$ cat config.mk
export PLATFORM = asap7
export DESIGN_NAME = gestor_interrupciones
export DESIGN_NICKNAME = d
export VERILOG_FILES = /design/src/rtl/gestor_int_pkg.sv /design/src/rtl/prioridad_int.sv /design/src/rtl/gestor_interrupciones.sv
export SDC_FILE = /design/constraint.sdc
export NUM_CORES = 1
export LEC_CHECK = 0
export BUFFER_PORTS_ARGS = -buffer_cell BUFx2_ASAP7_75t_R
export CORE_MARGIN = 2
export CORE_UTILIZATION = 55
export CORNER = TC
export CTS_BUF_LIST = BUFx4_ASAP7_75t_R BUFx8_ASAP7_75t_R BUFx16f_ASAP7_75t_R
export DETAILED_ROUTE_END_ITERATION = 12
export GPL_ROUTABILITY_DRIVEN = 0
export HOLD_SLACK_MARGIN = 8.0
export PLACE_DENSITY_LB_ADDON = 0.15
export SYNTH_ARGS = -nofsm -noshare
export SYNTH_HDL_FRONTEND = slang
export SYNTH_SLANG_ARGS = --single-unit
$ cat constraint.sdc
# times in ps, capacitances in fF
create_clock -name clk -period 637 [get_ports clk]
set_input_delay 127.4 -clock clk [delete_from_list [all_inputs] [get_ports clk]]
set_output_delay 127.4 -clock clk [all_outputs]
set_load 3 [all_outputs]
$ cat src/rtl/gestor_int_pkg.sv
// gestor_int_pkg: shared definitions for the interrupt controller.
// Holds the FSM state encoding, the register-window offsets and the
// width of the source index reported on int_id and in STATUS.
package gestor_int_pkg;

    localparam int ID_W = 4;

    typedef enum logic [1:0] {
        ST_IDLE    = 2'd0,
        ST_REQ     = 2'd1,
        ST_SERVICE = 2'd2
    } estado_t;

    localparam logic [15:0] OFF_MASK    = 16'd0;
    localparam logic [15:0] OFF_PENDING = 16'd1;
    localparam logic [15:0] OFF_STATUS  = 16'd2;

endpackage

$ cat src/rtl/prioridad_int.sv
// prioridad_int: combinational lowest-index priority encoder.
// Bit 0 has the highest priority; o_found is 0 when the vector is empty.
module prioridad_int
    import gestor_int_pkg::*;
#(
    parameter int N_IRQ = 8
) (
    input  logic [N_IRQ-1:0] i_vec,
    output logic             o_found,
    output logic [ID_W-1:0]  o_idx
);

    // Scan from the top down so the last hit, the lowest set index, wins
    always_comb begin
        o_found = 1'b0;
        o_idx   = '0;
        for (int i = N_IRQ - 1; i >= 0; i--) begin
            if (i_vec[i]) begin
                o_found = 1'b1;
                o_idx   = ID_W'(i);
            end
        end
    end

endmodule

$ cat src/rtl/gestor_interrupciones.sv
// gestor_interrupciones: memory-mapped interrupt controller with a
// MASK / PENDING / STATUS register window and an IDLE-REQ-SERVICE
// handshake towards the CPU (int_req / int_ack / int_eoi).
// Optional build macro GESTOR_INT_EDGE_EN: when defined, requests are
// captured on 0->1 transitions of irq_in; otherwise any cycle with
// irq_in high (re)sets the pending bit.
module gestor_interrupciones
    import gestor_int_pkg::*;
#(
    parameter int          N_IRQ     = 8,
    parameter logic [15:0] BASE_ADDR = 16'hFF10
) (
    input  logic             clk,
    input  logic             reset,
    input  logic [N_IRQ-1:0] irq_in,
    input  logic [15:0]      direcciones,
    input  logic [15:0]      datos_w,
    input  logic             we,
    output logic [15:0]      datos_r,
    output logic             int_req,
    output logic [ID_W-1:0]  int_id,
    input  logic             int_ack,
    input  logic             int_eoi
);

    localparam logic [15:0] ADDR_MASK    = BASE_ADDR + OFF_MASK;
    localparam logic [15:0] ADDR_PENDING = BASE_ADDR + OFF_PENDING;
    localparam logic [15:0] ADDR_STATUS  = BASE_ADDR + OFF_STATUS;

    estado_t          r_state;
    estado_t          w_next_state;
    logic [ID_W-1:0]  r_id;
    logic [ID_W-1:0]  w_next_id;
    logic [N_IRQ-1:0] r_mask;
    logic [N_IRQ-1:0] r_pending;

    logic [N_IRQ-1:0] w_capture;
    logic [N_IRQ-1:0] w_eligible;
    logic [N_IRQ-1:0] w_id_onehot;
    logic [N_IRQ-1:0] w_clear;
    logic             w_found;
    logic [ID_W-1:0]  w_winner;
    logic             w_id_ok;
    logic             w_ack_taken;
    logic             w_wr_mask;
    logic             w_wr_pending;
    logic             w_unused_datos;

    // Write-data bits above N_IRQ have no register behind them
    assign w_unused_datos = ^datos_w;

    assign w_wr_mask    = we && (direcciones == ADDR_MASK);
    assign w_wr_pending = we && (direcciones == ADDR_PENDING);

`ifdef GESTOR_INT_EDGE_EN
    logic [N_IRQ-1:0] r_hist;

    // Remember last cycle's request levels so only rising edges capture
    always_ff @(posedge clk or negedge reset) begin
        if (!reset) begin
            r_hist <= '0;
        end else begin
            r_hist <= irq_in;
        end
    end

    assign w_capture = irq_in & ~r_hist;
`else
    assign w_capture = irq_in;
`endif

    assign w_eligible = r_pending & r_mask;

    prioridad_int #(
        .N_IRQ (N_IRQ)
    ) u_prioridad (
        .i_vec   (w_eligible),
        .o_found (w_found),
        .o_idx   (w_winner)
    );

    // Decode the latched source index into a bit position of the window
    always_comb begin
        w_id_onehot = '0;
        for (int i = 0; i < N_IRQ; i++) begin
            w_id_onehot[i] = (r_id == ID_W'(i));
        end
    end

    // The latched source is only still worth requesting while it is
    // both pending and enabled
    assign w_id_ok = |(w_eligible & w_id_onehot);

    // Next-state logic: request the winner, service it on ack, and
    // withdraw a request whose source lost its pending or mask bit
    always_comb begin
        w_next_state = r_state;
        w_next_id    = r_id;
        w_ack_taken  = 1'b0;
        case (r_state)
            ST_IDLE: begin
                if (w_found) begin
                    w_next_state = ST_REQ;
                    w_next_id    = w_winner;
                end
            end
            ST_REQ: begin
                if (!w_id_ok) begin
                    w_next_state = ST_IDLE;
                end else if (int_ack) begin
                    w_next_state = ST_SERVICE;
                    w_ack_taken  = 1'b1;
                end
            end
            ST_SERVICE: begin
                if (int_eoi) begin
                    w_next_state = ST_IDLE;
                end
            end
            default: begin
                w_next_state = ST_IDLE;
            end
        endcase
    end

    // Clears come from an accepted ack and from write-1-to-clear
    always_comb begin
        w_clear = '0;
        if (w_wr_pending) begin
            w_clear = datos_w[N_IRQ-1:0];
        end
        if (w_ack_taken) begin
            w_clear = w_clear | w_id_onehot;
        end
    end

    // FSM state and latched source index
    always_ff @(posedge clk or negedge reset) begin
        if (!reset) begin
            r_state <= ST_IDLE;
            r_id    <= '0;
        end else begin
            r_state <= w_next_state;
            r_id    <= w_next_id;
        end
    end

    // MASK and PENDING registers; a capture outranks a same-cycle clear
    always_ff @(posedge clk or negedge reset) begin
        if (!reset) begin
            r_mask    <= '0;
            r_pending <= '0;
        end else begin
            if (w_wr_mask) begin
                r_mask <= datos_w[N_IRQ-1:0];
            end
            r_pending <= (r_pending & ~w_clear) | w_capture;
        end
    end

    // Register window read mux; addresses outside the window read 0
    always_comb begin
        datos_r = '0;
        if (direcciones == ADDR_MASK) begin
            datos_r = 16'(r_mask);
        end else if (direcciones == ADDR_PENDING) begin
            datos_r = 16'(r_pending);
        end else if (direcciones == ADDR_STATUS) begin
            datos_r = {10'd0, r_state, r_id};
        end
    end

    assign int_req = (r_state == ST_REQ);
    assign int_id  = r_id;

endmodule

Word-level counts from Yosys, hierarchy flattened:

Index checks and enable logic that the tools add are counted.

* register bits: 22
* RAM bits: 0
* memories kept: 0
* memory bits (read-only): 0
* output and inout bits: 21
* input bits: 45
* bits in latches: 0

* add/sub/neg operators: 0
* order comparisons: 0
* multiply operators: 0
* shifts and indexed selects: 0
* bitwise logic cells: 6
* divide/modulo/power cells: 0
* equal/unequal tests: 15
* mux-type cells: 29
* reductions and logical operators: 7

Operators with widths (count)
* $eq 16x16->1 const B: 3
* $mux 8: 4
* $and 8x8->8: 3
* $mux 3: 8
* $eq 4x3->1 const B: 4
* $or 8x8->8: 2
* $mux 1: 11
* $eq 4x2->1 const B: 2
* $mux 2: 4
* $not 8->8: 1
* $reduce_or 8->1: 1
* $mux 6: 1
* $pmux 2 s3: 1
* $eq 4x1->1 const B: 1
* $logic_not 4->1: 1
* $ne 3x3->1 const B: 1
* $reduce_and 3->1: 1
* $eq 2x1->1 const B: 1
* $eq 2x2->1 const B: 1
* $logic_and 1x1->1: 2
* $logic_not 2->1: 1
* $ne 2x1->1 const B: 1
* $ne 2x2->1 const B: 1
* $reduce_and 2->1: 1

Depth between registers and ports, before layout:

Gate-level depths: netlist of the first run.

* depth after elaboration: 11
* mapped depth: 7

Hierarchy:

Synthesis of the first run repeated with hierarchy kept, for this count alone.

* cell total of the unflattened synthesis: 185
* area, all modules: 23.284 um^2

By module, submodules not included
* gestor_interrupciones: sequential area each 8.340 um^2, times used 1, cells an instance 166, area an instance 21.739 um^2
* prioridad_int: sequential area each 0.000 um^2, times used 1, cells an instance 19, area an instance 1.545 um^2

Worst setup path after synthesis of the first run:

OpenSTA, ideal clock, no wires.

* kind: in2out
* start: input direcciones[7]
* end: output datos_r[4]
* path slack: 231.3 ps
* required time: 509.6 ps
* path buffers: 0
* cell stages on the path: 5
* arrival: 278.3 ps
* cells stage by stage: INVx1 AND4x1 AND2x2 AND4x1 AO221x1

* word-level cells in the longest chain between the ends: 4
* elaborated cells between the ends (all ways): 6

Ends and longest elaborated chain
* from (decl): RTL line gestor_interrupciones.sv:16 `input logic [15:0] direcciones,`
* $eq 16x16->1: RTL line gestor_interrupciones.sv:168 `end else if (direcciones == ADDR_STATUS) begin`
* $mux 6: RTL line gestor_interrupciones.sv:168
* $mux 8: RTL line gestor_interrupciones.sv:166 `end else if (direcciones == ADDR_PENDING) begin`
* $mux 8 *: RTL line gestor_interrupciones.sv:164 `if (direcciones == ADDR_MASK) begin`
* to (decl): RTL line gestor_interrupciones.sv:19 `output logic [15:0] datos_r,`

Every way passes the cells marked *; elsewhere a longest branch is shown, timed or not.

Worst setup path in the final report of the first run:

* start: input direcciones[7]
* end: output datos_r[1]

Same word-level chain as after synthesis.

==> results of run 1 <==
==> through the flow <==
step	instance area [µm²]	hold slack [ps]	std cells	setup slack, ps	util [%]
6_report	28.3	77.8	295	182	70.8
5_1_grt	28.3	80.6	295	176	70.8
4_1_cts	28.3	78.3	295	183	70.8
3_5_place_dp	27.9	78.7	291	183	69.9
3_3_place_gp	27.9	78.7	291	184	69.9
2_1_floorplan	24.4	74.0	211	231	-
==> worst min-delay path, cell delays in order, from the launching register on <==
cell,delay (ps)
DFFASRHQNx1,67
NAND2x1,12
OA21x2,16
==> metal layers <==
metal | share of wire, % | wire (µm) | vias to the layer above
M1 | - | - | 754
M2 | 36 | 210 | 1022
M3 | 46 | 266 | 154
M4 | 14 | 82 | 27
M5 | 3.8 | 22 | 0
M6 | 0 | 0 | 0
M7 | 0 | 0 | -
==> state kept, by name, indices dropped and copies added (netlist names) <==
name	cells
int_id	3
r_pending	8
r_mask	8
r_state	2
==> cells in the final DEF (no fill, tap or decap) <==
| cell type | Yosys | routed |
|---|---|---|
| TIELOx1 | 1 | 9 |
| NAND2x1 | 14 | 14 |
| OAI22x1 | 2 | 2 |
| OR4x1 | 15 | 15 |
| TIEHIx1 | 1 | 21 |
| OR2x2 | 2 | 2 |
| OR3x1 | 5 | 5 |
| AOI21x1 | 11 | 11 |
| AO21x1 | 6 | 6 |
| INVx2 | 2 | 3 |
| DFFASRHQNx1 | 21 | 21 |
| OA222x2 | 1 | 1 |
| BUFx4 | 0 | 3 |
| AND4x1 | 5 | 5 |
| AO221x1 | 1 | 1 |
| AO22x1 | 3 | 3 |
| AND5x1 | 2 | 2 |
| BUFx2 | 9 | 48 |
| AO32x1 | 1 | 1 |
| OA22x2 | 10 | 10 |
| AO222x2 | 4 | 4 |
| AND2x2 | 4 | 4 |
| INVx3 | 1 | 1 |
| AND4x2 | 1 | 1 |
| OAI21x1 | 2 | 2 |
| AND3x1 | 2 | 2 |
| OR5x1 | 4 | 4 |
| NOR3x1 | 1 | 1 |
| OA21x2 | 10 | 10 |
| INVx1 | 32 | 32 |
| NOR2x1 | 4 | 4 |
| OA211x2 | 1 | 1 |
==> layout make-up <==
| type | instances | area share (%) |
|---|---|---|
| multi-input cells | 111 | 43.1 |
| flip-flops and latches | 21 | 28.2 |
| clock inverters | 1 | 0.206 |
| repair buffers | 48 | 12.4 |
| well taps | 46 | 4.75 |
| inverters | 35 | 5.62 |
| clock buffers | 3 | 1.08 |
| tie cells | 30 | 4.64 |
==> power groups by stage <==
stage,clock [mW],sequential (mW),combinational (mW)
finish,0.0214,0.0577,0.0729
global route,0.0228,0.0583,0.0766
detailed placement,0,0.0587,0.0722
floorplan,0,0.0517,0.0667
global placement,0,0.0586,0.0721
CTS,0.0215,0.0574,0.0725
==> worst min path at each step <==
stage,start,to,cells after the start
5_1_grt,r_mask[3],r_mask[3],2
3_3_place_gp,r_mask[3],r_mask[3],2
2_1_floorplan,int_id[2],int_id[2],2
4_1_cts,r_mask[3],r_mask[3],2
6_report,r_mask[3],r_mask[3],2
3_5_place_dp,r_mask[3],r_mask[3],2
==> kinds of logic (layout without fill, tap and decap cells) <==
| logic type | Yosys count | in the layout | synth area share, % |
|---|---|---|---|
| flops | 21 | 21 | 34.4 |
| other cells | 2 | 30 | 0.378 |
| simple gates | 59 | 59 | 24.7 |
| buf+inv | 49 | 87 | 12.6 |
| compound gates | 52 | 52 | 27.9 |
==> impl_results.md, run 1 <==
- Status: completed
- CTS Root Cell: BUFx4
- Reg2Reg Depth: 5
- Worst setup EP type: primary output
- Int Pwr: between 80 and 90 µW
- Number of buffers created by CTS: 3
- Sequential Area: 7.96 µm²
- Worst path cell trace: BUFx2, INVx1, AND4x1, AND2x2, AND4x1, AO222x2, BUFx2
- Synth top area share: 34.4%
- Fin crit share: a little over 70%
- Area Growth Syn to Fin: 22.0%
- Multi-input logic area: roughly 12 µm²
- Predominant post-synthesis flop cell: DFFASRHQNx1
- Largest net degree at the start of global routing: 22
- DR iter-0 viols: 39
- All-Layer GR Usage: 6.27%
- GR Util M4: 2.73%
- Switching pwr: 68.5 µW
- Hold Fails Final Rpt: 0
- Initial core utilization: around 58%
- Synth Instances: 183
- Die Width: 10.5 µm
- Fraction of synthesis flops using an asynchronous set or reset pin: 100%
- Clk_skew: about 3.6 ps
- Synth warnings: 1
- Die height: approximately 10 µm
- Vias in the first global route: 1794
- Worst Path Class, Setup: input port to primary output
- Setup Viol. Count Final: 0
- H-tree levels: 1
- Unrepaired setup endpoints after global routing: no
- Area of the mapped netlist: 23.2 µm²
- M2 Resource Use GR: 13.5%
- Reg-to-reg slack, setup: 324 ps
- Logic pwr share: 47.9%
- Pwr Density: ~5400 nW/µm²
- Fillers: 218
- Worst path slowest cell: AND4x1
- Buf/Inv on CP: 3
- Post-CTS Setup Repair Bufs: 0
- Netlist cell types: 34
- FMAX: 2200 MHz
- Crit path arrival time: 328 ps
- Max-Cap Viols: 0
- Worst-Margin Slew: 142 ps
- Share of post-route cells with drive strength above 1: 35.3%
- Crit-path max FO: 8
- First-pass GRT wire length: just over 900 µm
- Die ar.: 110 µm²
- Reg-to-Reg End: r_pending[6]
- Vias post-DR: 1957
- Sw frac: 45.1%
- Antenna Nets Post-Route: 0
- Clock transition at path regs: 25 ps
- Worst R2R Start: int_id[1]
- HP Class: flop to flop
- CTS sink cnt: 21
- # resized after CTS: 0
- Setup crit start kind: input port
- Count leader, synth: INVx1
- Synth area leader: DFFASRHQNx1
- M3 usage: 12.3%
- Reg power frac: between 30 and 40%
- DRT Wirelength: between 500 and 600 µm
- Crit path capture: datos_r[1]
- Worst slew margin: 55.5%
- Core ar.: 39.9 µm²
- Commonest cells post-synth: 32 x INVx1, 21 x DFFASRHQNx1, 15 x OR4x1
- Leakage power: between 20 and 25 nW
- Clk pwr share: 14.1%
- VDD IR max: 0.00215 V
- Largest cells by area after synthesis: DFFASRHQNx1 34%, OR4x1 6.6%, OA22x2 6.3%
- First-pass DRT Iterations: 6
- # hold bufs at CTS: 0
- Post-detail-place hpwl: just under 500 µm
- IO buf count: 48
- GRT overflow: 0
- Antenna fix cells: 0
- Post-synthesis average cell area: 0.127 µm²
- Top delay family on crit path: simple AND/OR/NAND/NOR gates
- Drt wl/cell: 1.97 µm
- Sum Neg Setup Slack: 0 ps
- Tot Pwr: 152 µW
- I/O Pins: 66
- Critical path depth: 7
- Fin crit period: around 450 ps
- Latest clock arrival within the worst-skew pair: approximately 53 ps
- FP Rows: 23
- Final net count: 295
- TritonCTS clock tree: done
- Register area share after synthesis: 34.4%
- Vias/cell: between 6 and 7
- Clk buf depth: 2
- Critical path's largest stage delay: 51 ps
- Max-slew violations: 0
- CP startpoint: direcciones[7]
- Seq cells post-synth: 21
- Residual DRC count: 0
- Gr busiest metal: M2
- Req. time, crit path: a little over 500 ps
No activity file was read; power rests on OpenSTA's default activity.
==> run 2: changes to the inputs <==
ABC_AREA = 1   (was not set)
CORE_UTILIZATION = 48   (was 55)
clock period = 380 ps   (was 637 ps; I/O delays follow)
==> run 2 against run 1 <==
Compared with the run above: register-to-register slack lost 270 ps; critical endpoint is now datos_r[4]; via count shrank 1.8%; first-iteration DRC count shrank 7.7%; synthesized cell count grew 18%; largest power group unchanged.
==> impl_results.md, run 2 <==
- Clk buf depth: 2 (unchanged)
- Latest clock arrival within the worst-skew pair: 54 ps (was 53 ps)
- Worst slew margin: 57.0% (was 55.5%)
- Initial core utilization: 50.5% (was 58.0%)
- PnR worst setup slack: 25.4 ps (was 182 ps)
- Die height: 11.6 µm (was 10.5 µm)
- Synth top area share: 28.8% (was 34.4%)
- Crit path arrival time: 279 ps (was 328 ps)
- Critical path's largest stage delay: 38 ps (was 51 ps)
- Pwr Density: 8100 nW/µm² (was 5380 nW/µm²)
- Leakage power: 25.9 nW (was 22.2 nW)
- Predominant post-synthesis flop cell: DFFASRHQNx1 (unchanged)
- Antenna fix cells: 0 (unchanged)
- # hold bufs at CTS: 0 (unchanged)
- GRT overflow: 0 (unchanged)
- Worst path slowest cell: INVx1 (was AND4x1)
- Fillers: 357 (was 218)
- VDD IR max: 0.00206 V (was 0.00215 V)
- IO buf count: 48 (unchanged)
- Seq cells post-synth: 21 (unchanged)
- Reg-to-Reg End: r_pending[2] (was r_pending[6])
- Worst Path Class, Setup: input port to primary output (unchanged)
- Fin crit share: 93.3%
- Largest cells by area after synthesis: DFFASRHQNx1 29%, OAI21x1 14%, NAND2x1 8.2% (was DFFASRHQNx1 34%, OR4x1 6.6%, OA22x2 6.3%)
- Max-Cap Viols: 0 (unchanged)
- Synth warnings: 1 (unchanged)
- Worst R2R Start: int_id[1] (unchanged)
- Dpl cell area: 32.4 µm² (was 27.9 µm²)
- Share of post-route cells with drive strength above 1: 29.7% (was 35.3%)
- Drt wl/cell: 1.74 µm (was 1.97 µm)
- Vias post-DR: 1921 (was 1957)
- Fin crit period: 355 ps
- Commonest cells post-synth: 40 x INVx1, 34 x OAI21x1, 26 x NAND2x1 (was 32 x INVx1, 21 x DFFASRHQNx1, 15 x OR4x1)
- Worst path cell trace: BUFx2, INVx2, AND4x2, NAND2x2, NOR2x2, NAND2x1, INVx1, AOI22x1, NAND2x1, BUFx2 (was BUFx2, INVx1, AND4x1, AND2x2, AND4x1, AO222x2, BUFx2)
- Worst setup EP type: primary output (unchanged)
- Req. time, crit path: 304 ps (was 510 ps)
- Final Cell Area: 32.8 µm² (was 28.3 µm²)
- Setup crit start kind: input port (unchanged)
- All-Layer GR Usage: 5.40% (was 6.27%)
- Unrepaired setup endpoints after global routing: no (unchanged)
- TritonCTS clock tree: done (unchanged)
- First-pass GRT wire length: 937 µm (was 905 µm)
- Commonest non-fill, non-tap cells in the layout: 48 x BUFx2, 40 x INVx1, 34 x OAI21x1, 26 x NAND2x1 (was 48 x BUFx2, 32 x INVx1, 21 x DFFASRHQNx1, 21 x TIEHIx1, 15 x OR4x1)
- CTS Root Cell: BUFx4 (unchanged)
- Synth Instances: 216 (was 183)
- Post-CTS Setup Repair Bufs: 0 (unchanged)
- Dpl ws: 24.6 ps (was 183 ps)
- Critical path depth: 10 (was 7)
- Die Width: 11.6 µm (was 10.5 µm)
- Most common cell after layout, fill and taps aside: BUFx2 (unchanged)
- Area of the mapped netlist: 27.6 µm² (was 23.2 µm²)
- Status: completed (unchanged)
- FMAX: 2820 MHz
- Reg-to-reg slack, setup: 58 ps (was 324 ps)
- Crit-path max FO: 5 (was 8)
- H-tree levels: 1 (unchanged)
- Residual DRC count: 0 (unchanged)
- HP Class: input port to flop (was flop to flop)
- Post-synthesis average cell area: 0.128 µm² (was 0.127 µm²)
- Vias/cell: 5.65 (was 6.63)
- Worst-Margin Slew: 138 ps (was 142 ps)
- Crit path capture: datos_r[4] (was datos_r[1])
- Area Growth Syn to Fin: 18.8% (was 22.0%)
- Clock transition at path regs: 25 ps (about the same)
- Max-slew violations: 0 (unchanged)
- DR iter-0 viols: 36 (was 39)
- Setup Viol. Count Final: 0 (unchanged)
- I/O Pins: 66 (unchanged)
- Sum Neg Setup Slack: 0 ps (unchanged)
- Placed Cells: 336 (was 291)
- Die ar.: 134 µm² (was 110 µm²)
- Core ar.: 54.7 µm² (was 39.9 µm²)
- Reg2Reg Depth: 9 (was 5)
- Final net count: 332 (was 295)
- Fraction of synthesis flops using an asynchronous set or reset pin: 100% (unchanged)
- Hold Fails Final Rpt: 0 (unchanged)
- Buf/Inv on CP: 4 (was 3)
- Clk_skew: 2.71 ps (was 3.56 ps)
- # resized after CTS: 0 (unchanged)
- Vias in the first global route: 1852 (was 1794)
- Top delay family on crit path: simple AND/OR/NAND/NOR gates (unchanged)
- Post-detail-place hpwl: 494 µm (was 480 µm)
- First-pass DRT Iterations: 3 (was 6)
- Synth area leader: DFFASRHQNx1 (unchanged)
- Largest net degree at the start of global routing: 22 (unchanged)
- DRT Wirelength: 592 µm (was 581 µm)
- Count leader, synth: INVx1 (unchanged)
- Netlist cell types: 30 (was 34)
- Number of buffers created by CTS: 3 (unchanged)
- CP startpoint: direcciones[5] (was direcciones[7])
- Antenna Nets Post-Route: 0 (unchanged)
- Register area share after synthesis: 28.8% (was 34.4%)
- Post-route insts no fill: 340 (was 295)
- CTS sink cnt: 21 (unchanged)
- FP Rows: 27 (was 23)
-- run 2: cell count changes after synthesis, moves of 7 or more --
cell and change:
AOI21x1 -10, OA22x2 -10, OR4x1 -15, NOR3x1 +7, NAND2x1 +12, OA21x2 -10
INVx1 +8, OAI21x1 +32, NOR2x1 +10
-- run 2: logic make-up after synthesis --
kind of cell	synth area share, %
AOI/OAI and AO/OA	19.4
and+or+nand+nor	35.7
other	0.316
DFF	28.8
buffers and inverters	15.9
-- run 2: worst min path at each step --
stage | startpoint | endpoint | cells after the start
floorplan | reset | int_id[0] | 0
global placement | r_pending[2] | r_pending[2] | 3
detailed placement | r_pending[0] | r_pending[0] | 3
CTS | int_ack | r_state[0] | 2
global route | int_ack | r_state[0] | 2
finish | int_ack | r_state[0] | 2
-- run 2: power by group --
part           internal, mW  switching (mW)  leakage [nW]
clock                0.0190          0.0217         0.477
combinational        0.0484           0.108          21.7
sequential           0.0643         0.00472          3.74
total                 0.132           0.134          25.9
-- run 2: per-layer routing --
layer | share of wire (%) | track usage [%] | routed length [µm] | vias up
M1 | - | - | - | 774
M2 | 37 | 11.1 | 219 | 1006
M3 | 48 | 10.9 | 282 | 107
M4 | 9.5 | 2.36 | 56 | 34
M5 | 5.6 | 1.94 | 33 | 0
M6 | 0 | 0 | 0 | 0
M7 | 0 | 0 | 0 | -
-- run 2: area by class of cell --
class,instances,area [µm²],share of cell area (%)
Tap cell,54,1.57,4.79
Timing Repair Buffer,52,3.85,11.7
Clock buffer,4,0.408,1.24
Tie cell,30,1.31,3.99
Sequential cell,21,7.96,24.2
Multi-Input combinational cell,131,15.2,46.3
Inverter,48,2.54,7.72
-- run 2: stage by stage --
step                      utilization, %  hold WS, ps  total power [mW]
after global routing                60.0         28.9             0.276
final                               60.0         30.6             0.266
after CTS                           60.0         30.6             0.267
after global placement              59.3         72.3             0.227
after detailed placement            59.3         72.8             0.228
after floorplan                        -         54.8             0.224
